## src/rtl/transmitter.sv

```systemverilog
// transmitter: UART transmit block.
// Sends one byte per request as start bit (0), 8 data bits LSB first,
// an optional odd-parity bit and a stop bit (1), with bit timing taken
// from an internal divider on the system clock.
// Build option: define TX_PARITY_EN to include the odd-parity bit
// (11-bit frame); leave it undefined for a 10-bit frame without parity.
module transmitter #(
    parameter int CLKS_PER_BIT = 434
) (
    input  logic       sys_clk,
    input  logic       rst_n,
    input  logic       tx_start,
    input  logic [7:0] parallel_data_in,
    output logic       serial_data_out,
    output logic       busy,
    output logic       tx_done
);

    // Divider counts 0..CLKS_PER_BIT-1; keep at least one bit for tiny dividers.
    localparam int DIV_W = (CLKS_PER_BIT > 2) ? $clog2(CLKS_PER_BIT) : 1;
    localparam logic [DIV_W-1:0] DIV_LAST = DIV_W'(CLKS_PER_BIT - 1);

    typedef enum logic [2:0] {
        IDLE,
        START,
        DATA,
        PARITY,
        STOP
    } state_t;

    state_t           state_q, state_d;
    logic [DIV_W-1:0] divCnt_q, divCnt_d;
    logic [2:0]       bitCnt_q, bitCnt_d;
    logic [7:0]       shift_q, shift_d;
    logic             line_q, line_d;
    logic             busy_q, busy_d;
    logic             done_q, done_d;
`ifdef TX_PARITY_EN
    logic             parity_q, parity_d;
`endif

    logic bitBoundary;

    // The current bit period ends on the edge where the divider reaches its last count.
    always_comb begin
        bitBoundary = (divCnt_q == DIV_LAST);
    end

    // Next-state and output decode: one bit period per state, data state repeated 8 times.
    always_comb begin
        state_d  = state_q;
        divCnt_d = divCnt_q;
        bitCnt_d = bitCnt_q;
        shift_d  = shift_q;
        line_d   = line_q;
        busy_d   = busy_q;
        done_d   = 1'b0;
`ifdef TX_PARITY_EN
        parity_d = parity_q;
`endif

        if (state_q != IDLE) begin
            divCnt_d = bitBoundary ? '0 : divCnt_q + DIV_W'(1);
        end

        case (state_q)
            IDLE: begin
                line_d = 1'b1;
                busy_d = 1'b0;
                if (tx_start) begin
                    shift_d  = parallel_data_in;
                    busy_d   = 1'b1;
                    line_d   = 1'b0;
                    divCnt_d = '0;
                    bitCnt_d = 3'd0;
                    state_d  = START;
`ifdef TX_PARITY_EN
                    parity_d = ~^parallel_data_in;
`endif
                end
            end

            START: begin
                if (bitBoundary) begin
                    line_d   = shift_q[0];
                    bitCnt_d = 3'd0;
                    state_d  = DATA;
                end
            end

            DATA: begin
                if (bitBoundary) begin
                    shift_d = {1'b0, shift_q[7:1]};
                    if (bitCnt_q == 3'd7) begin
                        bitCnt_d = 3'd0;
`ifdef TX_PARITY_EN
                        line_d  = parity_q;
                        state_d = PARITY;
`else
                        line_d  = 1'b1;
                        state_d = STOP;
`endif
                    end else begin
                        bitCnt_d = bitCnt_q + 3'd1;
                        line_d   = shift_q[1];
                    end
                end
            end

`ifdef TX_PARITY_EN
            PARITY: begin
                if (bitBoundary) begin
                    line_d  = 1'b1;
                    state_d = STOP;
                end
            end
`endif

            STOP: begin
                if (bitBoundary) begin
                    line_d  = 1'b1;
                    busy_d  = 1'b0;
                    done_d  = 1'b1;
                    state_d = IDLE;
                end
            end

            default: begin
                line_d  = 1'b1;
                busy_d  = 1'b0;
                state_d = IDLE;
            end
        endcase
    end

    // State and output registers; reset forces the line idle and drops any partial frame.
    always_ff @(posedge sys_clk or negedge rst_n) begin
        if (!rst_n) begin
            state_q  <= IDLE;
            divCnt_q <= '0;
            bitCnt_q <= 3'd0;
            shift_q  <= 8'd0;
            line_q   <= 1'b1;
            busy_q   <= 1'b0;
            done_q   <= 1'b0;
        end else begin
            state_q  <= state_d;
            divCnt_q <= divCnt_d;
            bitCnt_q <= bitCnt_d;
            shift_q  <= shift_d;
            line_q   <= line_d;
            busy_q   <= busy_d;
            done_q   <= done_d;
        end
    end

`ifdef TX_PARITY_EN
    // Parity bit is fixed from the byte captured at accept time.
    always_ff @(posedge sys_clk or negedge rst_n) begin
        if (!rst_n) begin
            parity_q <= 1'b0;
        end else begin
            parity_q <= parity_d;
        end
    end
`endif

    assign serial_data_out = line_q;
    assign busy            = busy_q;
    assign tx_done         = done_q;

endmodule

```

## config.mk

```make
export PLATFORM = asap7
export DESIGN_NAME = transmitter
export DESIGN_NICKNAME = d
export VERILOG_FILES = /design/src/rtl/transmitter.sv
export SDC_FILE = /design/constraint.sdc
export NUM_CORES = 1
export LEC_CHECK = 0
export BUFFER_PORTS_ARGS = -buffer_cell BUFx2_ASAP7_75t_R
export CAP_MARGIN = 20
export CELL_PAD_IN_SITES_DETAIL_PLACEMENT = 0
export CELL_PAD_IN_SITES_GLOBAL_PLACEMENT = 2
export CORE_UTILIZATION = 36
export CORNER = BC
export DETAILED_ROUTE_END_ITERATION = 12
export PLACE_DENSITY = 0.88
export SLEW_MARGIN = 25
export SYNTH_ARGS = -nofsm -noshare
export SYNTH_HDL_FRONTEND = slang
export SYNTH_SLANG_ARGS = --single-unit
```

## constraint.sdc

```tcl
# times in ps, capacitances in fF
create_clock -name sys_clk -period 170 [get_ports sys_clk]
set_input_delay 17 -clock sys_clk [delete_from_list [all_inputs] [get_ports sys_clk]]
set_output_delay 17 -clock sys_clk [all_outputs]
set_load 2 [all_outputs]
```

==> results.py, run 1 <==
metrics = {
    "synthesis": {
        "synthTopCellsByArea": "DFFASRHQNx1, OA21x2, AO21x1",
        "ys_seq_area_frac": 0.431,
        "syn-instance-count": 165,
        "syn_area_sq_um": 22.9,
        "synth_most_common_cell": "DFFASRHQNx1",
        "synth.yosys.warnings": 1,
        "yosys.area.top_type_share": 0.431,
        "synth_area_per_cell_sq_um": 0.139,
        "ys_types": 29,
        "synth_top_area_cell": "DFFASRHQNx1",
        "async_flop_share": 1.00,
        "ys_ff_latch": 26,
        "ys.flop_type": "DFFASRHQNx1",
        "synth_commonest_cells": "DFFASRHQNx1, INVx1, AO21x1, NAND2x1, OA21x2",
    },
    "timing": {
        "fmax_ghz": 5.53,
        "slew_violations": 0,
        "rsz0062_at_grt": "yes",
        "worstMarginPinSlew_ps": 43.4,
        "worst_slack_ps": -10.9,
        "finalClockSkew_ps": 4.13,
        "setup_viol": 18,
        "period_needed_ps": 181,
        "period_share": 1.06,
        "fin_hold_ws_ps": 3.34,
        "hold_violations": 0,
        "slew_headroom": 0.864,
    },
    "critical_path": {
        "cp-endpoint": "divCnt_q[8]$_DFF_PN0_",
        "cp_num_buf_inv": 0,
        "worstPathRequired_ps": 197,
        "rr_worst_depth": 5,
        "r2r_setup_slack_ps": -11,
        "crit_cells": 5,
        "startpoint": "divCnt_q[0]$_DFF_PN0_",
        "worstPathMaxFanout": 5,
        "worstSetupPathType": "reg -> reg",
        "crit-reg2reg-capture": "divCnt_q[8]$_DFF_PN0_",
        "start_kind": "register",
        "cp_common_cell": "OR3x1",
        "worstPathArrival_ps": 208,
        "end_kind": "register",
        "slowest_delay_ps": 57,
        "slowest_stage": "DFFASRHQNx1",
        "reg2reg_from": "divCnt_q[0]$_DFF_PN0_",
        "path_cells": "OR4x2, OR3x1, OR3x1, OAI21x1, OA21x2",
        "cpLargestDelayFamily": "simple AND/OR/NAND/NOR gates",
    },
    "layout": {
        "nets": 264,
        "diodes": 0,
        "stdcell_count": 310,
        "area_growth_syn_to_layout_pct": 37.4,
        "nFillCells": 360,
        "multiInputGateArea_sq_um": 12.0,
        "seq_area_sq_um": 9.86,
        "fin_util": 0.506,
        "drive_gt1_frac": 0.444,
    },
    "drt": {
        "wl_m2_um": 185,
        "wl_per_cell_um": 1.45,
        "drtIter0Drc": 5,
        "ant_nets": 0,
        "viasPerCell": 5.83,
        "wl_m3_um": 228,
        "wl_um": 451,
        "drtPass1Iterations": 3,
        "m4_length_um": 19,
        "num_vias": 1806,
        "drcViolationCount": 0,
    },
    "run_status": {
        "violations": "setup timing",
        "status": "complete, but fails checks",
    },
    "place": {
        "hpwlAfterDp_um": 325,
        "place_congestion": 0.557,
        "dp.cells": 284,
        "io_buffers": 13,
    },
    "global_route": {
        "grt_pass1_wl_um": 744,
        "overflow": 0,
        "grt_pass1_vias": 1724,
        "grt_max_degree": 20,
        "grt_use_total": 0.0584,
    },
    "pwr": {
        "p_per_area_mw_per_mm2": 21400,
        "power_uw": 671,
        "leakagePower_nw": 18.3,
        "ir_drop_uv": 4990,
    },
    "floorplanning": {
        "die_h_um": 9.97,
        "pin_count": 14,
        "coreArea_sq_um": 62.2,
        "fp-row-count": 29,
        "die_w_um": 9.97,
        "start_util": 0.368,
        "dieArea_sq_um": 99.4,
    },
    "flow_run": {
        "drv_cap": 0,
    },
    "cts": {
        "cts_tree": "built",
        "clockBufferDepth": 2,
        "h-tree-depth": 1,
        "cts.sinks": 26,
        "cts_root_buf": "BUFx2",
        "cts_buffers": 3,
        "clock_latency_ps": 38,
        "clk_transition_reported_paths_ps": 34,
    },
    "worst_hold_path": {
        "hold_path_class": "in -> reg",
    },
}
-- cell type report --
type	count	share of cell area
sequential	26	0.314
tap	58	0.0538
multi-input combinational	114	0.383
inverter	17	0.0241
clock buffer	3	0.00696
timing repair buffer	65	0.180
tie	26	0.0362
clock inverter	1	0.00232
-- where the power goes --
part | internal, mW | switching [mW]
logic | 0.160 | 0.121
clock network | 0.0278 | 0.0730
registers | 0.247 | 0.0424
total | 0.435 | 0.236
-- layer usage --
layer,GRT usage,vias up,share of wire
M7,0,-,0
M6,0,0,0
M5,0.0236,0,0.038
M4,0.00657,14,0.042
M3,0.123,63,0.51
M2,0.130,1013,0.41
M1,-,716,-
-- cells in the final DEF, fill, tap and decap left out --
cell	netlist	routed
XOR2x2	1	1
NAND2x2	1	4
INVx2	0	1
AO32x1	2	2
OR3x1	9	9
NAND2x1	16	13
BUFx3	1	42
BUFx2	2	22
AO21x2	0	2
OA211x2	6	6
INVx1	17	16
OA21x2	16	16
AND3x1	5	5
OAI21x1	8	8
INVx3	0	1
NOR3x2	0	1
AND2x4	0	1
BUFx6f	5	4
OA33x2	1	1
OR4x2	1	1
OR2x2	4	4
TIEHIx1	1	26
AO21x1	16	14
OR4x1	2	2
AND2x2	3	2
AND5x2	0	1
DFFASRHQNx1	26	26
OR5x1	1	1
NOR2x1	13	13
AND4x1	1	1
OAI22x1	1	1
AOI21x1	3	3
OA31x2	1	2
-- worst min-delay path, stage by stage --
cell	delay (ps)
BUFx2	10
AO21x1	14
OA21x2	16
-- logic make-up (layout without fill, tap and decap cells) --
group	Yosys count	in the layout	share of synthesized area
AO/OA/AOI/OAI	54	55	0.252
XOR/XNOR	1	1	0.00702
buffers and inverters	25	86	0.0746
flip-flops	26	26	0.431
other	1	26	0.00191
AND/OR/NAND/NOR	58	58	0.233
-- what timing repair did --
item	in CTS	in global routing
endpoints found under the hold margin	13	2
setup endpoints to repair	22	21
resized for setup	6	4
hold buffers	4	2
pin swaps	6	7
setup buffers	9	6
gates cloned	1	0
-- flip-flops by register name, indices dropped and copies added (netlist names) --
signal / count
tx_done: 1
serial_data_out: 1
bitCnt_q: 3
divCnt_q: 9
state_q: 3
busy: 1
shift_q: 8
-- per-stage QoR --
step	worst slack, ps	cell area [sq um]	setup TNS (ps)
after CTS	-10.5	30.4	-101
final	-10.9	31.4	-113
after global placement	-14.0	28.5	-149
after floorplan	-19.8	24.1	-118
after global routing	-13.8	31.4	-186
after detailed placement	-14.8	28.5	-174
-- worst min path at each step --
stage                                       end           startpoint  cells past startpoint  slack [ps]
floorplan           serial_data_out$_DFFE_PN1P_                rst_n                      0          -9
global placement         shift_q[7]$_DFFE_PN0P_                rst_n                      1          21
detailed placement       shift_q[7]$_DFFE_PN0P_                rst_n                      1          22
CTS                      shift_q[7]$_DFFE_PN0P_  parallel_data_in[7]                      3         0.3
global route             shift_q[2]$_DFFE_PN0P_  parallel_data_in[2]                      3         0.9
finish                   shift_q[2]$_DFFE_PN0P_  parallel_data_in[2]                      3           3
Power figures use the tool's default switching activity.
==> inputs of run 2 (changes only) <==
--- a/config.mk
+++ b/config.mk
@@ -9,10 +9,12 @@
 export CAP_MARGIN = 20
 export CELL_PAD_IN_SITES_DETAIL_PLACEMENT = 0
 export CELL_PAD_IN_SITES_GLOBAL_PLACEMENT = 2
-export CORE_UTILIZATION = 36
+export CORE_UTILIZATION = 38
 export CORNER = BC
+export CTS_BUF_LIST = BUFx2_ASAP7_75t_R
 export DETAILED_ROUTE_END_ITERATION = 12
-export PLACE_DENSITY = 0.88
+export PLACE_DENSITY = 0.92
+export REMOVE_ABC_BUFFERS = 1
 export SLEW_MARGIN = 25
 export SYNTH_ARGS = -nofsm -noshare
 export SYNTH_HDL_FRONTEND = slang
==> run 2 against run 1 <==
Net effect:
- sequential share of layout area up 0.44 points
- sequential power about the same
- worst setup slack gained 0.13 ps
- total power shrank 2.8%
- register-to-register slack barely moved
- count of clock-buffer cells in the layout did not move
- die area down 4.2%
- maximum frequency about the same
- core utilization grew 2.5 points
- non-clock buffer count fell by 2
- critical path depth did not move
- sequential cell count did not move
- the run still ends with setup timing unresolved
==> results.py, run 2 (synthesized netlist as in run 1, its figures left out) <==
metrics = {
    "drt": {
        "wl_per_cell_um": 1.44,
        "m4_length_um": 24,
        "wl_m3_um": 227,
        "ant_nets": 0,
        "num_vias": 1819,
        "drtIter0Drc": 15,
        "wl_um": 441,
        "viasPerCell": 5.94,
        "highest_layer": "M5",
        "drtPass1Iterations": 3,
        "drcViolationCount": 0,
        "wl_m2_um": 178,
    },
    "run_status": {
        "violations": "setup timing",
        "status": "complete, but fails checks",
    },
    "pwr": {
        "p_per_area_mw_per_mm2": 21000,
        "power_uw": 652,
        "ir_drop_uv": 5520,
        "leakagePower_nw": 18.2,
    },
    "floorplanning": {
        "pin_count": 14,
        "die_w_um": 9.76,
        "coreArea_sq_um": 58.4,
        "start_util": 0.392,
        "fp-row-count": 28,
        "die_h_um": 9.76,
        "dieArea_sq_um": 95.2,
    },
    "layout": {
        "final_common_cell": "BUFx3",
        "nets": 262,
        "top_register": "divCnt_q",
        "largest_reg_flops": 9,
        "top_regs": "divCnt_q: 9 flops, shift_q: 8 flops",
        "layout_common_cells": "BUFx3, DFFASRHQNx1, TIEHIx1",
        "area_growth_syn_to_layout_pct": 35.5,
        "diodes": 0,
        "final_area_sq_um": 31.0,
        "drive_gt1_frac": 0.436,
        "fin_util": 0.531,
    },
    "global_route": {
        "grt_use_total": 0.0560,
        "grt_pass1_vias": 1644,
        "grt_max_degree": 22,
        "grt_pass1_wl_um": 706,
        "overflow": 0,
    },
    "cts": {
        "cts_buffers": 3,
        "clk_transition_reported_paths_ps": 35,
        "cts.sinks": 26,
        "clock_latency_ps": 39,
        "cts_tree": "built",
        "h-tree-depth": 1,
        "cts_root_buf": "BUFx2",
        "clockBufferDepth": 2,
    },
    "place": {
        "io_buffers": 13,
        "dpl-instance-area_sq_um": 28.1,
        "place_congestion": 0.509,
        "hpwlAfterDp_um": 300,
        "preCtsSetupSlack_ps": -14.5,
    },
    "timing": {
        "slew_headroom": 0.770,
        "period_needed_ps": 181,
        "setup_viol": 17,
        "period_share": 1.06,
        "slew_violations": 0,
        "finalClockSkew_ps": 4.43,
        "worstMarginPinSlew_ps": 73.6,
        "hold_violations": 0,
        "worst_slack_ps": -10.8,
        "fmax_ghz": 5.53,
        "rsz0062_at_grt": "yes",
        "tns_ps": -134,
    },
    "critical_path": {
        "worstPathRequired_ps": 196,
        "r2r_setup_slack_ps": -11,
        "slowest_delay_ps": 56,
        "worstPathArrival_ps": 207,
        "slowest_stage": "DFFASRHQNx1",
        "path_cells": "BUFx3, OR5x1, OA31x2, NAND2x1, OA21x2",
        "cp_num_buf_inv": 1,
        "end_kind": "register",
        "cpLargestDelayFamily": "flip-flops",
        "start_kind": "register",
        "worstSetupPathType": "reg -> reg",
        "worstPathMaxFanout": 7,
    },
    "flow_run": {
        "drv_cap": 0,
    },
    "worst_hold_path": {
        "hold_path_class": "in -> reg",
    },
}
run 2: stage by stage:
step	instances	hold slack, ps
after floorplan	182	-8.79
after global placement	278	33.0
after detailed placement	278	33.0
after CTS	295	1.07
after global routing	306	0.860
final	306	1.34
run 2: repair_timing:
action                                  CTS  global route
hold buffers                              4             0
pin swaps                                 6            12
endpoints found under the setup margin   19            21
endpoints found under the hold margin    26             0
cloned                                    1             2
setup buffers                             8             9
resized for setup                         3             7
run 2: tightest hold or removal path, delay by kind of cell:
| family | cells | cell delay, ps |
|---|---|---|
| buf+inv | 2 | 23 |
| compound gates | 1 | 16 |
run 2: path summary, 6_finish.rpt:
path	startpoint	to	cells after the start
min in group asynchronous	rst_n	divCnt_q[1]$_DFF_PN0_	3
setup / recovery	divCnt_q[0]$_DFF_PN0_	shift_q[1]$_DFFE_PN0P_	5
max in group asynchronous	rst_n	divCnt_q[8]$_DFF_PN0_	4
setup reg to reg	divCnt_q[0]$_DFF_PN0_	shift_q[1]$_DFFE_PN0P_	5
hold / removal	parallel_data_in[7]	shift_q[7]$_DFFE_PN0P_	3
hold reg to reg	serial_data_out$_DFFE_PN1P_	serial_data_out$_DFFE_PN1P_	3
run 2: area by class of cell:
cell class	count	area, sq um
fillers	337	27.4
multi-input cells	114	12.0
flip-flops and latches	26	9.86
repair buffers	63	5.37
well taps	56	1.63
tie cells	26	1.14
inverters	17	0.744
clock buffers	3	0.219
clock inverters	1	0.0583
run 2: power by group:
| part | leakage (nW) | internal, mW | total (mW) | switching (mW) |
|---|---|---|---|---|
| Clock | 0.163 | 0.0265 | 0.100 | 0.0738 |
| Sequential | 2.98 | 0.247 | 0.290 | 0.0432 |
| Combinational | 15.0 | 0.146 | 0.261 | 0.115 |
| Total | 18.2 | 0.420 | 0.652 | 0.232 |
run 2: layer usage:
metal | track usage | vias up
M7 | 0 | -
M3 | 0.117 | 70
M2 | 0.124 | 1022
M4 | 0.0148 | 14
M1 | - | 713
M6 | 0 | 0
M5 | 0.0141 | 0
==> inputs of run 3 (changes only) <==
--- a/config.mk
+++ b/config.mk
@@ -13,8 +13,10 @@
 export CORNER = BC
 export CTS_BUF_LIST = BUFx2_ASAP7_75t_R
 export DETAILED_ROUTE_END_ITERATION = 12
+export MAX_ROUTING_LAYER = M5
 export PLACE_DENSITY = 0.92
 export REMOVE_ABC_BUFFERS = 1
+export SKIP_LAST_GASP = 1
 export SLEW_MARGIN = 25
 export SYNTH_ARGS = -nofsm -noshare
 export SYNTH_HDL_FRONTEND = slang
==> run 3 against run 2 <==
Net effect:
- highest routed layer unchanged
- maximum frequency is 1.0% higher
- wire length is 2.3% higher
- via count fell by 0.82%
- critical path depth stayed put
- the run still ends with setup timing unresolved
- critical endpoint is now divCnt_q[8]$_DFF_PN0_
- clock skew is 0.084 ps lower
- design area is 1.4% higher
- non-clock buffer count is 2 higher
==> results.py, run 3 (synthesized netlist as in run 1, its figures left out) <==
metrics = {
    "place": {
        "hpwlAfterDp_um": 311,
        "place_congestion": 0.565,
        "dp.cells": 278,
        "io_buffers": 13,
    },
    "cts": {
        "clockBufferDepth": 2,
        "cts_root_buf": "BUFx2",
        "cts_tree": "built",
        "cts.sinks": 26,
        "h-tree-depth": 1,
        "cts_buffers": 3,
        "clk_transition_reported_paths_ps": 33,
        "clock_latency_ps": 39,
    },
    "layout": {
        "top_regs": "divCnt_q: 9 flops, shift_q: 8 flops",
        "drive_gt1_frac": 0.452,
        "largest_reg_flops": 9,
        "top_register": "divCnt_q",
        "diodes": 0,
        "area_growth_syn_to_layout_pct": 37.4,
        "nets": 264,
        "layout_common_cells": "BUFx3, DFFASRHQNx1, TIEHIx1",
        "final_common_cell": "BUFx3",
        "stdcell_count": 308,
    },
    "drt": {
        "wl_m2_um": 184,
        "viasPerCell": 5.86,
        "m4_length_um": 24,
        "wl_um": 451,
        "drtPass1Iterations": 2,
        "ant_nets": 0,
        "wl_m3_um": 231,
        "num_vias": 1804,
        "wl_per_cell_um": 1.46,
        "drcViolationCount": 0,
        "drtIter0Drc": 34,
    },
    "pwr": {
        "switching_share": 0.358,
        "pwr-share-comb": 0.400,
        "clockPowerShare": 0.155,
        "seq_power_share": 0.444,
        "ir_drop_uv": 5010,
        "p_per_area_mw_per_mm2": 21000,
        "power.internal_uw": 422,
        "leakagePower_nw": 18.6,
        "net-switching-power_uw": 236,
    },
    "timing": {
        "worstMarginPinSlew_ps": 51.7,
        "slew_headroom": 0.839,
        "fmax_ghz": 5.59,
        "slew_violations": 0,
        "period_share": 1.05,
        "setup_viol": 18,
        "fin_hold_ws_ps": 0.753,
        "hold_violations": 0,
        "worst_slack_ps": -8.93,
        "period_needed_ps": 179,
        "tns_ps": -78.9,
        "finalClockSkew_ps": 4.35,
        "rsz0062_at_grt": "yes",
    },
    "floorplanning": {
        "pin_count": 14,
        "fp-row-count": 28,
        "dieArea_sq_um": 95.2,
        "coreArea_sq_um": 58.4,
        "die_h_um": 9.76,
        "die_w_um": 9.76,
        "start_util": 0.392,
    },
    "global_route": {
        "overflow": 0,
        "use_m2": 0.135,
        "use_m3": 0.123,
        "grt_max_degree": 19,
        "grt.m4_usage": 0.0122,
        "grt_use_total": 0.0771,
        "grt_pass1_vias": 1690,
        "busiest_layer": "M2",
        "grt_pass1_wl_um": 755,
    },
    "run_status": {
        "violations": "setup timing",
        "status": "complete, but fails checks",
    },
    "critical_path": {
        "start_kind": "register",
        "end_kind": "register",
        "worstSetupPathType": "reg -> reg",
        "worstPathMaxFanout": 4,
        "worstPathRequired_ps": 197,
        "worstPathArrival_ps": 206,
    },
    "flow_run": {
        "drv_cap": 0,
    },
    "worst_hold_path": {
        "hold_path_class": "in -> async",
    },
}
## run 3: worst max-delay path, stage by stage, from the launching register on
cell and delay (ps):
DFFASRHQNx1 56, OR4x2 36, OR3x1 25, OR3x1 25, OAI21x1 10, OA21x2 16
## run 3: area by class of cell
cell class	count	area, sq um
Inverter	17	0.787
Fill cell	340	27.0
Sequential cell	26	9.86
Clock inverter	1	0.0729
Tap cell	56	1.63
Tie cell	26	1.14
Clock buffer	3	0.219
Multi-Input combinational cell	114	12.0
Timing Repair Buffer	65	5.70
## run 3: final timing paths
path                                        startpoint                          end  slack, ps  cells past startpoint
hold reg to reg            serial_data_out$_DFFE_PN1P_  serial_data_out$_DFFE_PN1P_         47                      3
setup reg to reg                 divCnt_q[3]$_DFF_PN0_        divCnt_q[8]$_DFF_PN0_         -9                      5
hold / removal                                   rst_n        divCnt_q[6]$_DFF_PN0_        0.8                      3
setup / recovery                 divCnt_q[3]$_DFF_PN0_        divCnt_q[8]$_DFF_PN0_         -9                      5
min in group sys_clk               parallel_data_in[5]       shift_q[5]$_DFFE_PN0P_          1                      4
max in group asynchronous                        rst_n       shift_q[2]$_DFFE_PN0P_        121                      4
## run 3: stage by stage
step	area, sq um	worst slack [ps]	power [mW]	util
after floorplan	23.0	-33.0	0.445	-
after global placement	28.1	-12.6	0.509	0.481
after detailed placement	28.1	-15.3	0.512	0.481
after CTS	30.7	-12.2	0.651	0.525
after global routing	31.4	-12.4	0.678	0.538
final	31.4	-8.93	0.659	0.538
## run 3: metal layers
layer  part of all wire  vias to the layer above
M7                    0                        -
M5                0.024                        0
M1                    -                      717
M3                 0.51                       71
M4                0.053                       16
M2                 0.41                     1000
M6                    0                        0
## run 3: timing repair
action | 4_1_cts | 5_1_grt
hold buffers | 4 | 1
pin swaps | 12 | 13
gates cloned | 2 | 0
setup buffers | 14 | 5
setup endpoints to repair | 20 | 22
gates resized for setup | 6 | 6
hold endpoints to repair | 26 | 1
## run 3: power groups by stage
stage / combinational (mW) / clock [mW] / sequential, mW
2_1_floorplan: 0.135 / 0 / 0.311
3_3_place_gp: 0.209 / 0 / 0.300
3_5_place_dp: 0.212 / 0 / 0.300
4_1_cts: 0.258 / 0.103 / 0.290
5_1_grt: 0.274 / 0.109 / 0.296
6_report: 0.264 / 0.102 / 0.293
